[src/rtl/mmio_responder_pkg.sv]
// Shared definitions for the MMIO responder.
// - register window offsets (low address byte)
// - STATUS register bit positions
// - response struct and byte-enable merge helper
package mmio_responder_pkg;

  localparam logic [7:0] MMIO_TXDATA      = 8'h00;
  localparam logic [7:0] MMIO_STATUS      = 8'h04;
  localparam logic [7:0] MMIO_MTIME_LO    = 8'h08;
  localparam logic [7:0] MMIO_MTIME_HI    = 8'h0C;
  localparam logic [7:0] MMIO_MTIMECMP_LO = 8'h10;
  localparam logic [7:0] MMIO_MTIMECMP_HI = 8'h14;
  localparam logic [7:0] MMIO_EXIT        = 8'h18;

  localparam int ST_FULL      = 0;
  localparam int ST_EMPTY     = 1;
  localparam int ST_COUNT_LSB = 8;
  localparam int ST_COUNT_W   = 8;

  typedef struct packed {
    logic        valid;
    logic [31:0] rdata;
    logic        error;
  } mmio_rsp_t;

  // Replace only the enabled bytes of old with the matching bytes of wdata.
  function automatic logic [31:0] merge_bytes(input logic [31:0] old,
                                              input logic [31:0] wdata,
                                              input logic [3:0]  strb);
    logic [31:0] m;
    m = {{8{strb[3]}}, {8{strb[2]}}, {8{strb[1]}}, {8{strb[0]}}};
    return (old & ~m) | (wdata & m);
  endfunction

endpackage

[src/rtl/mmio_responder_sync_fifo.sv]
// Synchronous FIFO with registered head (rdata/rvalid).
// Ports: push/wdata write side (ignored when full), ready pops the head
// when rvalid, full/empty/count reflect current occupancy.
module sync_fifo #(
  parameter int DEPTH = 8,
  parameter int WIDTH = 8
) (
  input  logic                     clk,
  input  logic                     rst,
  input  logic                     push,
  input  logic [WIDTH-1:0]         wdata,
  input  logic                     ready,
  output logic [WIDTH-1:0]         rdata,
  output logic                     rvalid,
  output logic                     full,
  output logic                     empty,
  output logic [$clog2(DEPTH):0]   count
);
  localparam int AW = $clog2(DEPTH);
  localparam int CW = AW + 1;

  logic [WIDTH-1:0] mem [DEPTH];
  logic [AW-1:0]    rd_ptr, wr_ptr, nxt_rd;
  logic [CW-1:0]    nxt_cnt;
  logic [WIDTH-1:0] head;
  logic             do_push, do_pop;

  assign full    = count == CW'(DEPTH);
  assign empty   = count == '0;
  assign do_push = push && !full;
  assign do_pop  = rvalid && ready;

  // Next head: bypass the incoming byte when it lands in the slot that
  // becomes the head (push into an empty or just-drained FIFO).
  always_comb begin
    nxt_rd  = rd_ptr + AW'(do_pop);
    nxt_cnt = count + CW'(do_push) - CW'(do_pop);
    head    = (do_push && wr_ptr == nxt_rd) ? wdata : mem[nxt_rd];
  end

  always_ff @(posedge clk) begin
    if (do_push) mem[wr_ptr] <= wdata;
  end

  always_ff @(posedge clk or negedge rst) begin
    if (!rst) begin
      rd_ptr <= '0;
      wr_ptr <= '0;
      count  <= '0;
      rdata  <= '0;
      rvalid <= 1'b0;
    end else begin
      rd_ptr <= nxt_rd;
      wr_ptr <= wr_ptr + AW'(do_push);
      count  <= nxt_cnt;
      rvalid <= nxt_cnt != '0;
      if (nxt_cnt != '0) rdata <= head;
    end
  end

endmodule

[src/rtl/mmio_responder.sv]
// MMIO target on the CPU data port: console TX FIFO, 64-bit machine timer
// with compare interrupt, and a simulation exit register.
// Ports: req_* request channel (valid/ready), rsp_* one-cycle response,
// tx_* console byte stream, timer_irq, halt/exit_code.
module mmio_responder import mmio_responder_pkg::*; #(
  parameter int DEPTH      = 8,
  parameter int ADDR_WIDTH = 32
) (
  input  logic                  clk,
  input  logic                  rst,
  input  logic                  req_valid,
  output logic                  req_ready,
  input  logic                  req_write,
  input  logic [ADDR_WIDTH-1:0] req_addr,
  input  logic [31:0]           req_wdata,
  input  logic [3:0]            req_wstrb,
  output logic                  rsp_valid,
  output logic [31:0]           rsp_rdata,
  output logic                  rsp_error,
  output logic                  tx_valid,
  input  logic                  tx_ready,
  output logic [7:0]            tx_data,
  output logic                  timer_irq,
  output logic                  halt,
  output logic [31:0]           exit_code
);
  logic [7:0]            off;
  logic                  acc, wr, push, mapped;
  logic [31:0]           rd_val;
  logic [63:0]           mtime, mtimecmp;
  mmio_rsp_t             rsp;
  logic                  fifo_full, fifo_empty;
  logic [$clog2(DEPTH):0] fifo_count;
  logic                  unused_addr;

  assign off         = req_addr[7:0];
  assign unused_addr = ^req_addr[ADDR_WIDTH-1:8];

  // Only a byte-0 TXDATA store into a full FIFO stalls; rst gates ready low
  // while reset is held.
  assign req_ready = rst && !halt &&
                     !(req_write && off == MMIO_TXDATA && req_wstrb[0] && fifo_full);
  assign acc  = req_valid && req_ready;
  assign wr   = acc && req_write;
  assign push = wr && off == MMIO_TXDATA && req_wstrb[0];

  // Every mapped offset has addr[1:0]==0, so misaligned addresses fall to default.
  always_comb begin
    rd_val = '0;
    mapped = 1'b1;
    case (off)
      MMIO_TXDATA: rd_val = '0;
      MMIO_STATUS: begin
        rd_val[ST_FULL]                        = fifo_full;
        rd_val[ST_EMPTY]                       = fifo_empty;
        rd_val[ST_COUNT_LSB +: ST_COUNT_W]     = ST_COUNT_W'(fifo_count);
      end
      MMIO_MTIME_LO:    rd_val = mtime[31:0];
      MMIO_MTIME_HI:    rd_val = mtime[63:32];
      MMIO_MTIMECMP_LO: rd_val = mtimecmp[31:0];
      MMIO_MTIMECMP_HI: rd_val = mtimecmp[63:32];
      MMIO_EXIT:        rd_val = exit_code;
      default:          mapped = 1'b0;
    endcase
  end

  always_ff @(posedge clk or negedge rst) begin
    if (!rst) begin
      mtime     <= '0;
      mtimecmp  <= '1;
      halt      <= 1'b0;
      exit_code <= '0;
      timer_irq <= 1'b0;
      rsp       <= '0;
    end else begin
      if (!halt) begin
        // A half being written takes the store value instead of counting;
        // a lo write also drops that cycle's carry into hi.
        if (wr && off == MMIO_MTIME_LO)
          mtime[31:0] <= merge_bytes(mtime[31:0], req_wdata, req_wstrb);
        else if (wr && off == MMIO_MTIME_HI) begin
          mtime[63:32] <= merge_bytes(mtime[63:32], req_wdata, req_wstrb);
          mtime[31:0]  <= mtime[31:0] + 32'd1;
        end else
          mtime <= mtime + 64'd1;
      end
      if (wr && off == MMIO_MTIMECMP_LO)
        mtimecmp[31:0] <= merge_bytes(mtimecmp[31:0], req_wdata, req_wstrb);
      if (wr && off == MMIO_MTIMECMP_HI)
        mtimecmp[63:32] <= merge_bytes(mtimecmp[63:32], req_wdata, req_wstrb);
      if (wr && off == MMIO_EXIT) begin
        halt      <= 1'b1;
        exit_code <= req_wdata;
      end
      timer_irq <= mtime >= mtimecmp;
      rsp.valid <= acc;
      rsp.rdata <= (acc && !req_write && mapped) ? rd_val : '0;
      rsp.error <= acc && !mapped;
    end
  end

  assign rsp_valid = rsp.valid;
  assign rsp_rdata = rsp.rdata;
  assign rsp_error = rsp.error;

  sync_fifo #(.DEPTH(DEPTH), .WIDTH(8)) u_txq (
    .clk    (clk),
    .rst    (rst),
    .push   (push),
    .wdata  (req_wdata[7:0]),
    .ready  (tx_ready),
    .rdata  (tx_data),
    .rvalid (tx_valid),
    .full   (fifo_full),
    .empty  (fifo_empty),
    .count  (fifo_count)
  );

endmodule

[config.mk]
export PLATFORM = asap7
export DESIGN_NAME = mmio_responder
export DESIGN_NICKNAME = d
export VERILOG_FILES = /design/src/rtl/mmio_responder_pkg.sv /design/src/rtl/mmio_responder_sync_fifo.sv /design/src/rtl/mmio_responder.sv
export SDC_FILE = /design/constraint.sdc
export NUM_CORES = 1
export LEC_CHECK = 0
export BUFFER_PORTS_ARGS = -buffer_cell BUFx4_ASAP7_75t_R
export CORE_UTILIZATION = 40
export CORNER = BC
export DETAILED_ROUTE_END_ITERATION = 10
export PLACE_DENSITY = 0.68
export SKIP_LAST_GASP = 1
export SLEW_MARGIN = 15
export SYNTH_ARGS = -nofsm -noshare
export SYNTH_HDL_FRONTEND = slang
export SYNTH_SLANG_ARGS = --single-unit
export TNS_END_PERCENT = 10
[constraint.sdc]
# times in ps, capacitances in fF
create_clock -name clk -period 440 [get_ports clk]
set_input_delay 88 -clock clk [delete_from_list [all_inputs] [get_ports clk]]
set_output_delay 88 -clock clk [all_outputs]
set_load 2 [all_outputs]
==> results of run 1 <==
==> state kept, by name (all words and copies together) (netlist names), 3 cells and up <==
name / count
mtime: 64
u_txq.rd_ptr: 3
exit_code: 32
u_txq.mem: 64
u_txq.wr_ptr: 3
u_txq.count: 4
u_txq.rdata: 8
rsp_rdata: 32
mtimecmp: 64
==> metal layers <==
layer  track usage, %  vias up  wire length (um)
M6                  0        0                 1
M3              21.26     1576              3164
M4              2.678      171               883
M2              25.84    10790              2393
M7                  0        -                 0
M5              1.648        2               156
M1                  -     6803                 -
==> cells in the mapped netlist, types with 2 or more instances <==
cell / count
XNOR2x2: 45
OA22x2: 9
BUFx6f: 2
OAI21x1: 19
AND2x2: 80
AND3x1: 53
XOR2x2: 2
DFFHQNx1: 64
AO211x2: 4
AND5x1: 9
OA211x2: 42
OAI22x1: 5
NOR3x1: 6
OR2x2: 31
AO32x1: 36
OA222x2: 36
NAND3x1: 4
OA33x2: 4
NAND2x1: 109
AO22x1: 33
OA31x2: 10
AND4x1: 7
OR4x1: 39
MAJx2: 10
BUFx2: 130
AOI211x1: 23
OR3x1: 49
AOI21x1: 21
AOI22x1: 19
DFFASRHQNx1: 215
INVx1: 203
OR5x1: 16
NOR2x1: 107
OA21x2: 152
AO221x1: 6
AO21x1: 235
==> cells by family (layout without fill, tap and decap cells) <==
kind of cell             after synthesis  after routing  share of synthesized area (%)
AO/OA/AOI/OAI                        657            657                          29.87
AND/OR/NAND/NOR                      511            511                          18.79
buffers and inverters                337            392                          7.535
flip-flops                           279            279                          40.16
XOR/XNOR                              47             47                          3.022
adder cells (fa/ha/maj)               11             11                         0.6080
other                                  1            215                        0.01754
==> layout make-up <==
type	instances	area (um2)
inverters	204	8.938
repair buffers	160	15.97
multi-input cells	1226	130.4
tie cells	215	9.404
flip-flops and latches	279	100.2
clock buffers	25	6.182
fillers	3040	341.7
clock inverters	3	0.2624
well taps	184	5.365
==> critical path, delay by kind of cell, from the launching register on <==
family	cells	cell delay [ps]
AND/OR/NAND/NOR	5	220
flip-flops	1	63
AO/OA/AOI/OAI	2	35
buffers and inverters	1	30
==> per-stage QoR <==
step                setup slack [ps]  total power, mW  cell area [um2]
CTS                            75.16            2.371            276.7
floorplan                      58.06            1.503            258.8
global placement               21.22            1.643            270.3
finish                         68.90            2.368            276.7
detailed placement             16.40            1.648            270.3
global route                   64.07            2.431            276.7
==> power by group through the flow <==
stage	Sequential [mW]	Clock, mW	Combinational (mW)
after global placement	0.937	0	0.705
after global routing	0.921	0.769	0.741
after floorplan	0.907	0	0.596
after CTS	0.918	0.743	0.710
after detailed placement	0.939	0	0.709
final	0.918	0.738	0.712
==> worst max-delay path by stage <==
stage	from	end	slack (ps)	cells after the start
after global routing	mtime[0]	mtime[59]	64	8
after detailed placement	req_addr[5]	u_txq.rdata[3]	16	11
after CTS	mtime[0]	mtime[59]	75	8
final	mtime[0]	mtime[59]	69	8
after global placement	req_addr[5]	u_txq.rdata[2]	21	11
after floorplan	req_addr[5]	u_txq.rdata[0]	58	11
==> out/results.tsv, run 1 <==
metric	value	unit
status	completed	
worst min path class	input port to async pin	
Hold Vio Cnt, Final	0	
Worst R2R Setup Slack	69	ps
Fmax	2695	MHz
# placed instances	2268	
clk slew on worst S/H paths	14	ps
P&R area growth vs syn	10.94	%
Int Power	1.552	mW
clock latency on the worst-skew pair	68	ps
Port Buf Inserts	126	
synthesized cell area	249.4	um2
P_leak	167.9	nW
max-cap viol count	0	
Num CTS Buffers	16	
Period minus WS final	371.1	ps
share of the synthesized area in the top cell type	32.68	%
Slew Viols, Final	0	
core area	618.4	um2
largest net degree at the start of global routing	66	
CTS H-tree lvls	1	
Slew headroom	40.58	%
Vias	19340	
most frequent cells in the layout	235 x AO21x1, 215 x DFFASRHQNx1, 215 x TIEHIx1	
Area contributors post-synth	DFFASRHQNx1 33%, AO21x1 8.2%, DFFHQNx1 7.5%	
Remaining DRCs	0	
initial core utilization	40.33	%
register area share after synthesis	40.16	%
Cell variety after synth	44	
FP Rows	92	
clock skew	8.119	ps
Synth Flop Type	DFFASRHQNx1	
PD cells	8559	mW/mm2
layout net count	2176	
Clock Tree Root	BUFx8	
Sw Pwr	0.8158	mW
crit path capture type	flop	
final worst path period share	84.34	%
Max stage delay on crit path	63	ps
IO Count	151	
Reg-to-Reg End	mtime[59]	
post-cts sizing count	0	
worst slew pin tran	190.1	ps
Cell Chain, Critical Path	OR5x1 -> OR5x1 -> OR5x1 -> BUFx3 -> OR3x1 -> OR2x2 -> OA211x2 -> OAI22x1	
total congestion overflow	0	
sw frac	34.45	%
CP Launch Type	flop	
first-pass GRT wire length	9.793	mm
worst-path fanout max	12	
non-filler cells, final	2296	
Sink Count	279	
Seq cells post-synth	279	
Final TNS setup	0	ps
post-synth top area cell	DFFASRHQNx1	
Detailed Place HPWL	4.749	mm
vias in the first global route	16800	
R2R cell count	8	
hold_ws	21.19	ps
gpl congestion	0.6038	
setup repair bufs after CTS	0	
share of layout cells above drive strength 1	29.26	%
Mean Syn Cell Area	0.1353	um2
drt via density	8.424	
Max VDD drop	0.004182	V
Comb pwr share	30.1	%
Post-CTS Hold Fix Bufs	0	
RSZ-0062 raised after global routing	false	
commonest non-fill, non-tap cell in the layout	AO21x1	
final setup vio count	0	
Routed Antenna Nets	0	
TritonCTS clock tree	built	
die area	727.4	um2
Ys Warns	1	
slowest cell on the critical path	DFFASRHQNx1	
CP dominant cell by count	OR5x1	
drt wl/cell	2.874	um
Routed WL	6.599	mm
RR Startpoint	mtime[0]	
antenna cells	0	
Pre-antenna DRT Iters	4	
Post-Route Utilization	44.75	%
Total Routing Usage GR	10.55	%
Die Ht	26.97	um
Flop pwr share	38.8	%
async set-or-reset flop fraction in the synthesized netlist	77.06	%
Mapped Cells	1843	
WP data arrival	422	ps
CTS max path bufs	3	
required time worst endpoint	490	ps
Die Wd	26.97	um
starting DRC count in detailed routing	554	
critical setup path kind	flop to flop	
clock share of power	31.2	%
No activity file was read; power rests on OpenSTA's default activity.
==> run 2: changes to the inputs <==
--- a/config.mk
+++ b/config.mk
@@ -9,7 +9,7 @@
 export CORE_UTILIZATION = 40
 export CORNER = BC
 export DETAILED_ROUTE_END_ITERATION = 10
-export PLACE_DENSITY = 0.68
+export PLACE_DENSITY = 0.7
 export SKIP_LAST_GASP = 1
 export SLEW_MARGIN = 15
 export SYNTH_ARGS = -nofsm -noshare
==> constraint.sdc (replaced) <==
# times in ps, capacitances in fF
create_clock -name clk -period 310 [get_ports clk]
set_input_delay 62 -clock clk [delete_from_list [all_inputs] [get_ports clk]]
set_output_delay 62 -clock clk [all_outputs]
set_load 2 [all_outputs]
==> run 2 against run 1 <==
Against the previous run: clock skew is 0.93 ps lower; sequential power is 36% higher; worst hold slack worse by 5.8 ps; non-clock buffer count is 81 higher; total power is 46% higher; routed wire length is 0.92% higher; first-iteration DRC count is 8.5% lower; via count is 2.4% higher; worst setup slack worse by 64 ps; core utilization is 1.4 points higher; clock-buffer cell count is 1 lower; critical path type unchanged; critical endpoint is now mtime[25]; largest cell class unchanged; largest power group unchanged.
==> out/results.tsv, run 2 (synthesis gave the netlist of run 1 again) <==
metric	value	unit
status	completed	
Detailed Place HPWL	4.837	mm
Sink Count	279	
non-filler cells, final	2376	
footprint of the multi-input gates	130.4	um2
hold_ws	15.43	ps
Hold Vio Cnt, Final	0	
Routed Antenna Nets	0	
Clock Tree Root	BUFx8	
gpl congestion	0.6145	
max-cap viol count	0	
Total Routing Usage GR	10.67	%
most frequent cells in the layout	235 x AO21x1, 215 x DFFASRHQNx1, 215 x TIEHIx1	
Final TNS setup	0	ps
Period minus WS final	305.3	ps
Fmax	3275	MHz
Slew Viols, Final	0	
post-route cell area	285.2	um2
Die Wd	26.97	um
antenna cells	0	
total congestion overflow	0	
worst min path class	input port to flop	
Sw Pwr	1.169	mW
worst slew pin tran	177.2	ps
Die Ht	26.97	um
final worst path period share	98.49	%
biggest regs	mtime: 64 flops, mtimecmp: 64 flops, u_txq.mem: 64 flops	
P&R area growth vs syn	14.36	%
WP data arrival	356	ps
Port Buf Inserts	126	
Comb pwr share	33.2	%
P_leak	180.3	nW
FILL cells	2982	
critical setup path kind	flop to flop	
Remaining DRCs	0	
clk slew on worst S/H paths	16	ps
PD cells	12160	mW/mm2
Post-Route Utilization	46.13	%
FP Rows	92	
Slew headroom	44.62	%
core area	618.4	um2
drt wl/cell	2.803	um
starting DRC count in detailed routing	507	
IO Count	151	
CP Launch Type	flop	
commonest non-fill, non-tap cell in the layout	AO21x1	
layout net count	2257	
# placed instances	2348	
Int Power	2.299	mW
required time worst endpoint	361	ps
CTS H-tree lvls	1	
clock latency on the worst-skew pair	68	ps
share of layout cells above drive strength 1	31.93	%
clock skew	7.193	ps
CTS max path bufs	3	
Max VDD drop	0.005784	V
dpl cell area	278.5	um2
die area	727.4	um2
sw frac	33.71	%
final setup vio count	0	
Routed WL	6.660	mm
TritonCTS clock tree	built	
vias in the first global route	17130	
Num CTS Buffers	16	
first-pass GRT wire length	9.915	mm
FF+latch area	100.2	um2
worst-path fanout max	19	
initial core utilization	40.33	%
drt via density	8.337	
Flop pwr share	36.0	%
largest net degree at the start of global routing	82	
crit path capture type	flop	
Pre-antenna DRT Iters	4	
clock share of power	30.8	%
Vias	19810	
RSZ-0062 raised after global routing	false	
## run 2: changes by cell type in the layout (fill, tap and decap cells not counted), moves of 2 or more
cell	change
BUFx12	-2
BUFx8	+2
BUFx2	-3
BUFx6f	+21
BUFx3	+60
## run 2: per-layer routing
layer,vias to the layer above,wire [um],GRT usage (%)
M5,2,175,2.015
M7,-,0,0
M1,6964,-,-
M2,11150,2346,25.26
M4,174,851,2.562
M6,0,0,0
M3,1521,3286,22.08
## run 2: cell type report
| cell class | instances | area share, % |
|---|---|---|
| well taps | 184 | 1.881 |
| flip-flops and latches | 279 | 35.12 |
| repair buffers | 241 | 8.511 |
| tie cells | 215 | 3.297 |
| clock buffers | 24 | 2.244 |
| multi-input cells | 1226 | 45.73 |
| clock inverters | 3 | 0.08179 |
| inverters | 204 | 3.139 |
## run 2: what timing repair did
item / 4_1_cts / 5_1_grt
setup buffers: 0 / 1
setup endpoints to repair: 0 / 3
resized for setup: 0 / 0
hold buffers: 0 / 0
## run 2: final timing paths
check,startpoint,endpoint,slack (ps),depth (start not counted)
setup / recovery,mtime[11],mtime[25],5,9
hold / removal,req_wdata[19],mtimecmp[51],15,2
setup reg to reg,mtime[11],mtime[25],5,9
hold reg to reg,u_txq.mem[1][3],u_txq.mem[1][3],45,2
max in group asynchronous,rst,mtimecmp[30],106,3
min in group asynchronous,rst,mtime[47],22,2
## run 2: power by group through the flow
stage               Sequential [mW]  Combinational, mW  Clock, mW
floorplan                      1.29              0.847          0
global placement               1.28               1.13          0
detailed placement             1.28               1.14          0
CTS                            1.25               1.15       1.07
global route                   1.25               1.19       1.11
finish                         1.25               1.15       1.07
## run 2: critical path, cell delays in order (launching register included)
cell and delay (ps):
DFFASRHQNx1 44, OR5x1 38, OR5x1 45, OR5x1 38
BUFx6f 18, BUFx3 19, OR4x1 33, INVx1 12
AO32x1 18, AO22x1 17
## run 2: stage by stage
step / power, mW / setup slack [ps]
2_1_floorplan: 2.135 / -24.21
3_3_place_gp: 2.410 / -8.199
3_5_place_dp: 2.422 / -7.149
4_1_cts: 3.466 / 4.366
5_1_grt: 3.552 / 1.762
6_report: 3.468 / 4.690
==> run 3: changes to the inputs <==
--- a/config.mk
+++ b/config.mk
@@ -5,6 +5,7 @@
 export SDC_FILE = /design/constraint.sdc
 export NUM_CORES = 1
 export LEC_CHECK = 0
+export ABC_AREA = 1
 export BUFFER_PORTS_ARGS = -buffer_cell BUFx4_ASAP7_75t_R
 export CORE_UTILIZATION = 40
 export CORNER = BC
==> run 3 against run 2 <==
Against the previous run: synthesized area rose by 10%; critical path type unchanged; critical endpoint is now mtimecmp[41]; sequential power fell by 9%; worst hold slack lost 3.0 ps; largest power group is now combinational logic; via count up 2.4%; total power is 0.17% lower; register-to-register slack better by 9.8 ps; final cell count grew 17%; critical path depth is 1 higher.
==> out/results.tsv, run 3 <==
metric	value	unit
status	completed	
commonest non-fill, non-tap cell in the layout	INVx1	
Routed Antenna Nets	0	
slowest cell on the critical path	DFFASRHQNx1	
clock share of power	33.2	%
most frequent cells in the layout	341 x INVx1, 322 x NOR2x1, 275 x NAND2x1	
core area	678.8	um2
Hold Vio Cnt, Final	0	
Fmax	3384	MHz
register area share after synthesis	36.40	%
FP Rows	96	
P_leak	191.9	nW
dpl cell area	305.6	um2
M4 usage	1.796	%
Synth Flop Type	DFFASRHQNx1	
required time worst endpoint	359	ps
Slew headroom	37.78	%
Reg-to-Reg End	mtimecmp[41]	
Max VDD drop	0.006367	V
async set-or-reset flop fraction in the synthesized netlist	77.06	%
CP Launch Type	flop	
Cell variety after synth	39	
Sink Count	279	
max-cap viol count	0	
FF+latch area	100.2	um2
Routed WL	6.779	mm
Area contributors post-synth	DFFASRHQNx1 30%, NOR2x1 10%, NAND2x1 8.8%	
TritonCTS clock tree	built	
layout net count	2609	
final setup vio count	0	
synthesized cell area	275.2	um2
Int Power	2.156	mW
global route hottest layer	M2	
WP data arrival	345	ps
share of the synthesized area in the top cell type	29.62	%
Remaining DRCs	0	
Clock Tree Root	BUFx8	
total congestion overflow	0	
R2R cell count	10	
initial core utilization	40.53	%
Worst R2R Setup Slack	14	ps
first-pass GRT wire length	10.16	mm
clk slew on worst S/H paths	13	ps
final worst path period share	95.34	%
CTS H-tree lvls	1	
Die Ht	28.23	um
worst slew pin tran	199.1	ps
gpl congestion	0.6127	
largest net degree at the start of global routing	116	
Die Wd	28.23	um
post-cts sizing count	0	
Worst setup startpoint	u_txq.count[3]	
footprint of the multi-input gates	151.2	um2
Num CTS Buffers	17	
cell family with most CP delay	simple AND/OR/NAND/NOR gates	
Setup crit end	mtimecmp[41]	
P&R area growth vs syn	13.84	%
Mapped Cells	2191	
Detail Route M4 WL	697	um
share of layout cells above drive strength 1	17.83	%
post-route cell area	313.3	um2
Max stage delay on crit path	51	ps
Sw Pwr	1.306	mW
CP dominant cell by count	BUFx3	
RR Startpoint	u_txq.count[3]	
Period minus WS final	295.5	ps
critical setup path kind	flop to flop	
Detailed Place HPWL	5.210	mm
Total Routing Usage GR	10.04	%
Seq cells post-synth	279	
Flop pwr share	32.9	%
RSZ-0062 raised after global routing	false	
Final Power	3.462	mW
worst min path class	input port to flop	
GRT M3 Usage	22.11	%
antenna cells	0	
Port Buf Inserts	126	
Post-CTS Hold Fix Bufs	0	
Worst path depth	10	
synth cell count leaders	343 x INVx1, 322 x NOR2x1, 277 x NAND2x1	
clock latency on the worst-skew pair	69	ps
FILL cells	3430	
Pre-antenna DRT Iters	4	
IO Count	151	
starting DRC count in detailed routing	411	
vias in the first global route	18340	
post-synth top area cell	DFFASRHQNx1	
sw frac	37.72	%
routed length on M3	3.543	mm
clock skew	6.937	ps
worst-path fanout max	16	
Mean Syn Cell Area	0.1256	um2
drt via density	7.280	
CTS max path bufs	3	
crit path capture type	flop	
Final TNS setup	0	ps
Comb pwr share	33.9	%
M2 Wirelength	2.300	mm
Worst Path Buf+Inv	3	
Cell Chain, Critical Path	INVx2 -> AND4x1 -> AOI21x1 -> BUFx3 -> AND3x1 -> BUFx3 -> NAND2x2 -> NOR2x2 -> NOR2x1 -> AO21x1	
setup repair bufs after CTS	0	
die area	796.8	um2
top-count cell post-synth	INVx1	
Slew Viols, Final	0	
Vias	20290	
Ys Warns	1	
drt wl/cell	2.432	um
Global Route M2 Usage	22.58	%
biggest regs	mtime: 64 flops, mtimecmp: 64 flops, u_txq.mem: 64 flops	
PD cells	11050	mW/mm2
[run 3: worst reg2reg max path: stages, from the launching register on]
cell and delay [ps]:
DFFASRHQNx1 51, INVx2 15, AND4x1 32, AOI21x1 13
BUFx3 16, AND3x1 23, BUFx3 29, NAND2x2 25
NOR2x2 37, NOR2x1 25, AO21x1 14
[run 3: power by group through the flow]
stage	combinational, mW	clock (mW)	sequential (mW)
floorplan	0.944	0	1.17
global placement	1.17	0	1.17
detailed placement	1.18	0	1.17
CTS	1.18	1.16	1.14
global route	1.23	1.20	1.14
finish	1.17	1.15	1.14
[run 3: worst min-delay path by stage]
stage,start,endpoint,slack (ps),cells past startpoint
2_1_floorplan,rst,mtimecmp[0],36,0
3_3_place_gp,u_txq.mem[3][4],u_txq.mem[3][4],46,2
3_5_place_dp,u_txq.mem[5][3],u_txq.mem[5][3],46,2
4_1_cts,req_wdata[27],mtimecmp[59],8,2
5_1_grt,req_wdata[27],mtimecmp[59],8,2
6_report,req_wdata[27],mtimecmp[59],12,2
[run 3: layout make-up]
class                      count  share of cell area, %
clock inverter                 4                 0.1303
clock buffer                  26                  2.220
multi-input combinational   1455                  48.26
inverter                     348                  4.901
tie                          215                  3.002
sequential                   279                  31.98
tap                          241                  2.243
timing repair buffer         219                  7.266
[run 3: cell families (layout without fill, tap and decap cells)]
kind of cell | Yosys count | in the layout | share of synthesized area [%]
DFF | 279 | 279 | 36.40
other | 1 | 215 | 0.01590
AOI/OAI and AO/OA | 591 | 591 | 23.91
and+or+nand+nor | 794 | 794 | 27.00
buffers and inverters | 456 | 597 | 8.706
adders and majority gates | 13 | 13 | 0.6464
xor gates and xnor gates | 57 | 57 | 3.322
[run 3: metrics by stage]
stage | setup WS (ps) | utilization (%) | instances | hold WS (ps)
floorplan | -11.03 | - | 2405 | 36.21
global placement | 0.3160 | 45.01 | 2756 | 46.01
detailed placement | -2.586 | 45.01 | 2756 | 46.17
CTS | 18.72 | 46.10 | 2786 | 7.536
global route | 6.268 | 46.14 | 2787 | 8.271
finish | 14.45 | 46.14 | 2787 | 12.47
[run 3: metal layers]
| layer | part of all wire, % | vias up |
|---|---|---|
| M7 | 0 | - |
| M6 | 0 | 0 |
| M5 | 3.5 | 0 |
| M4 | 10 | 176 |
| M3 | 52 | 1317 |
| M2 | 34 | 11310 |
| M1 | - | 7485 |
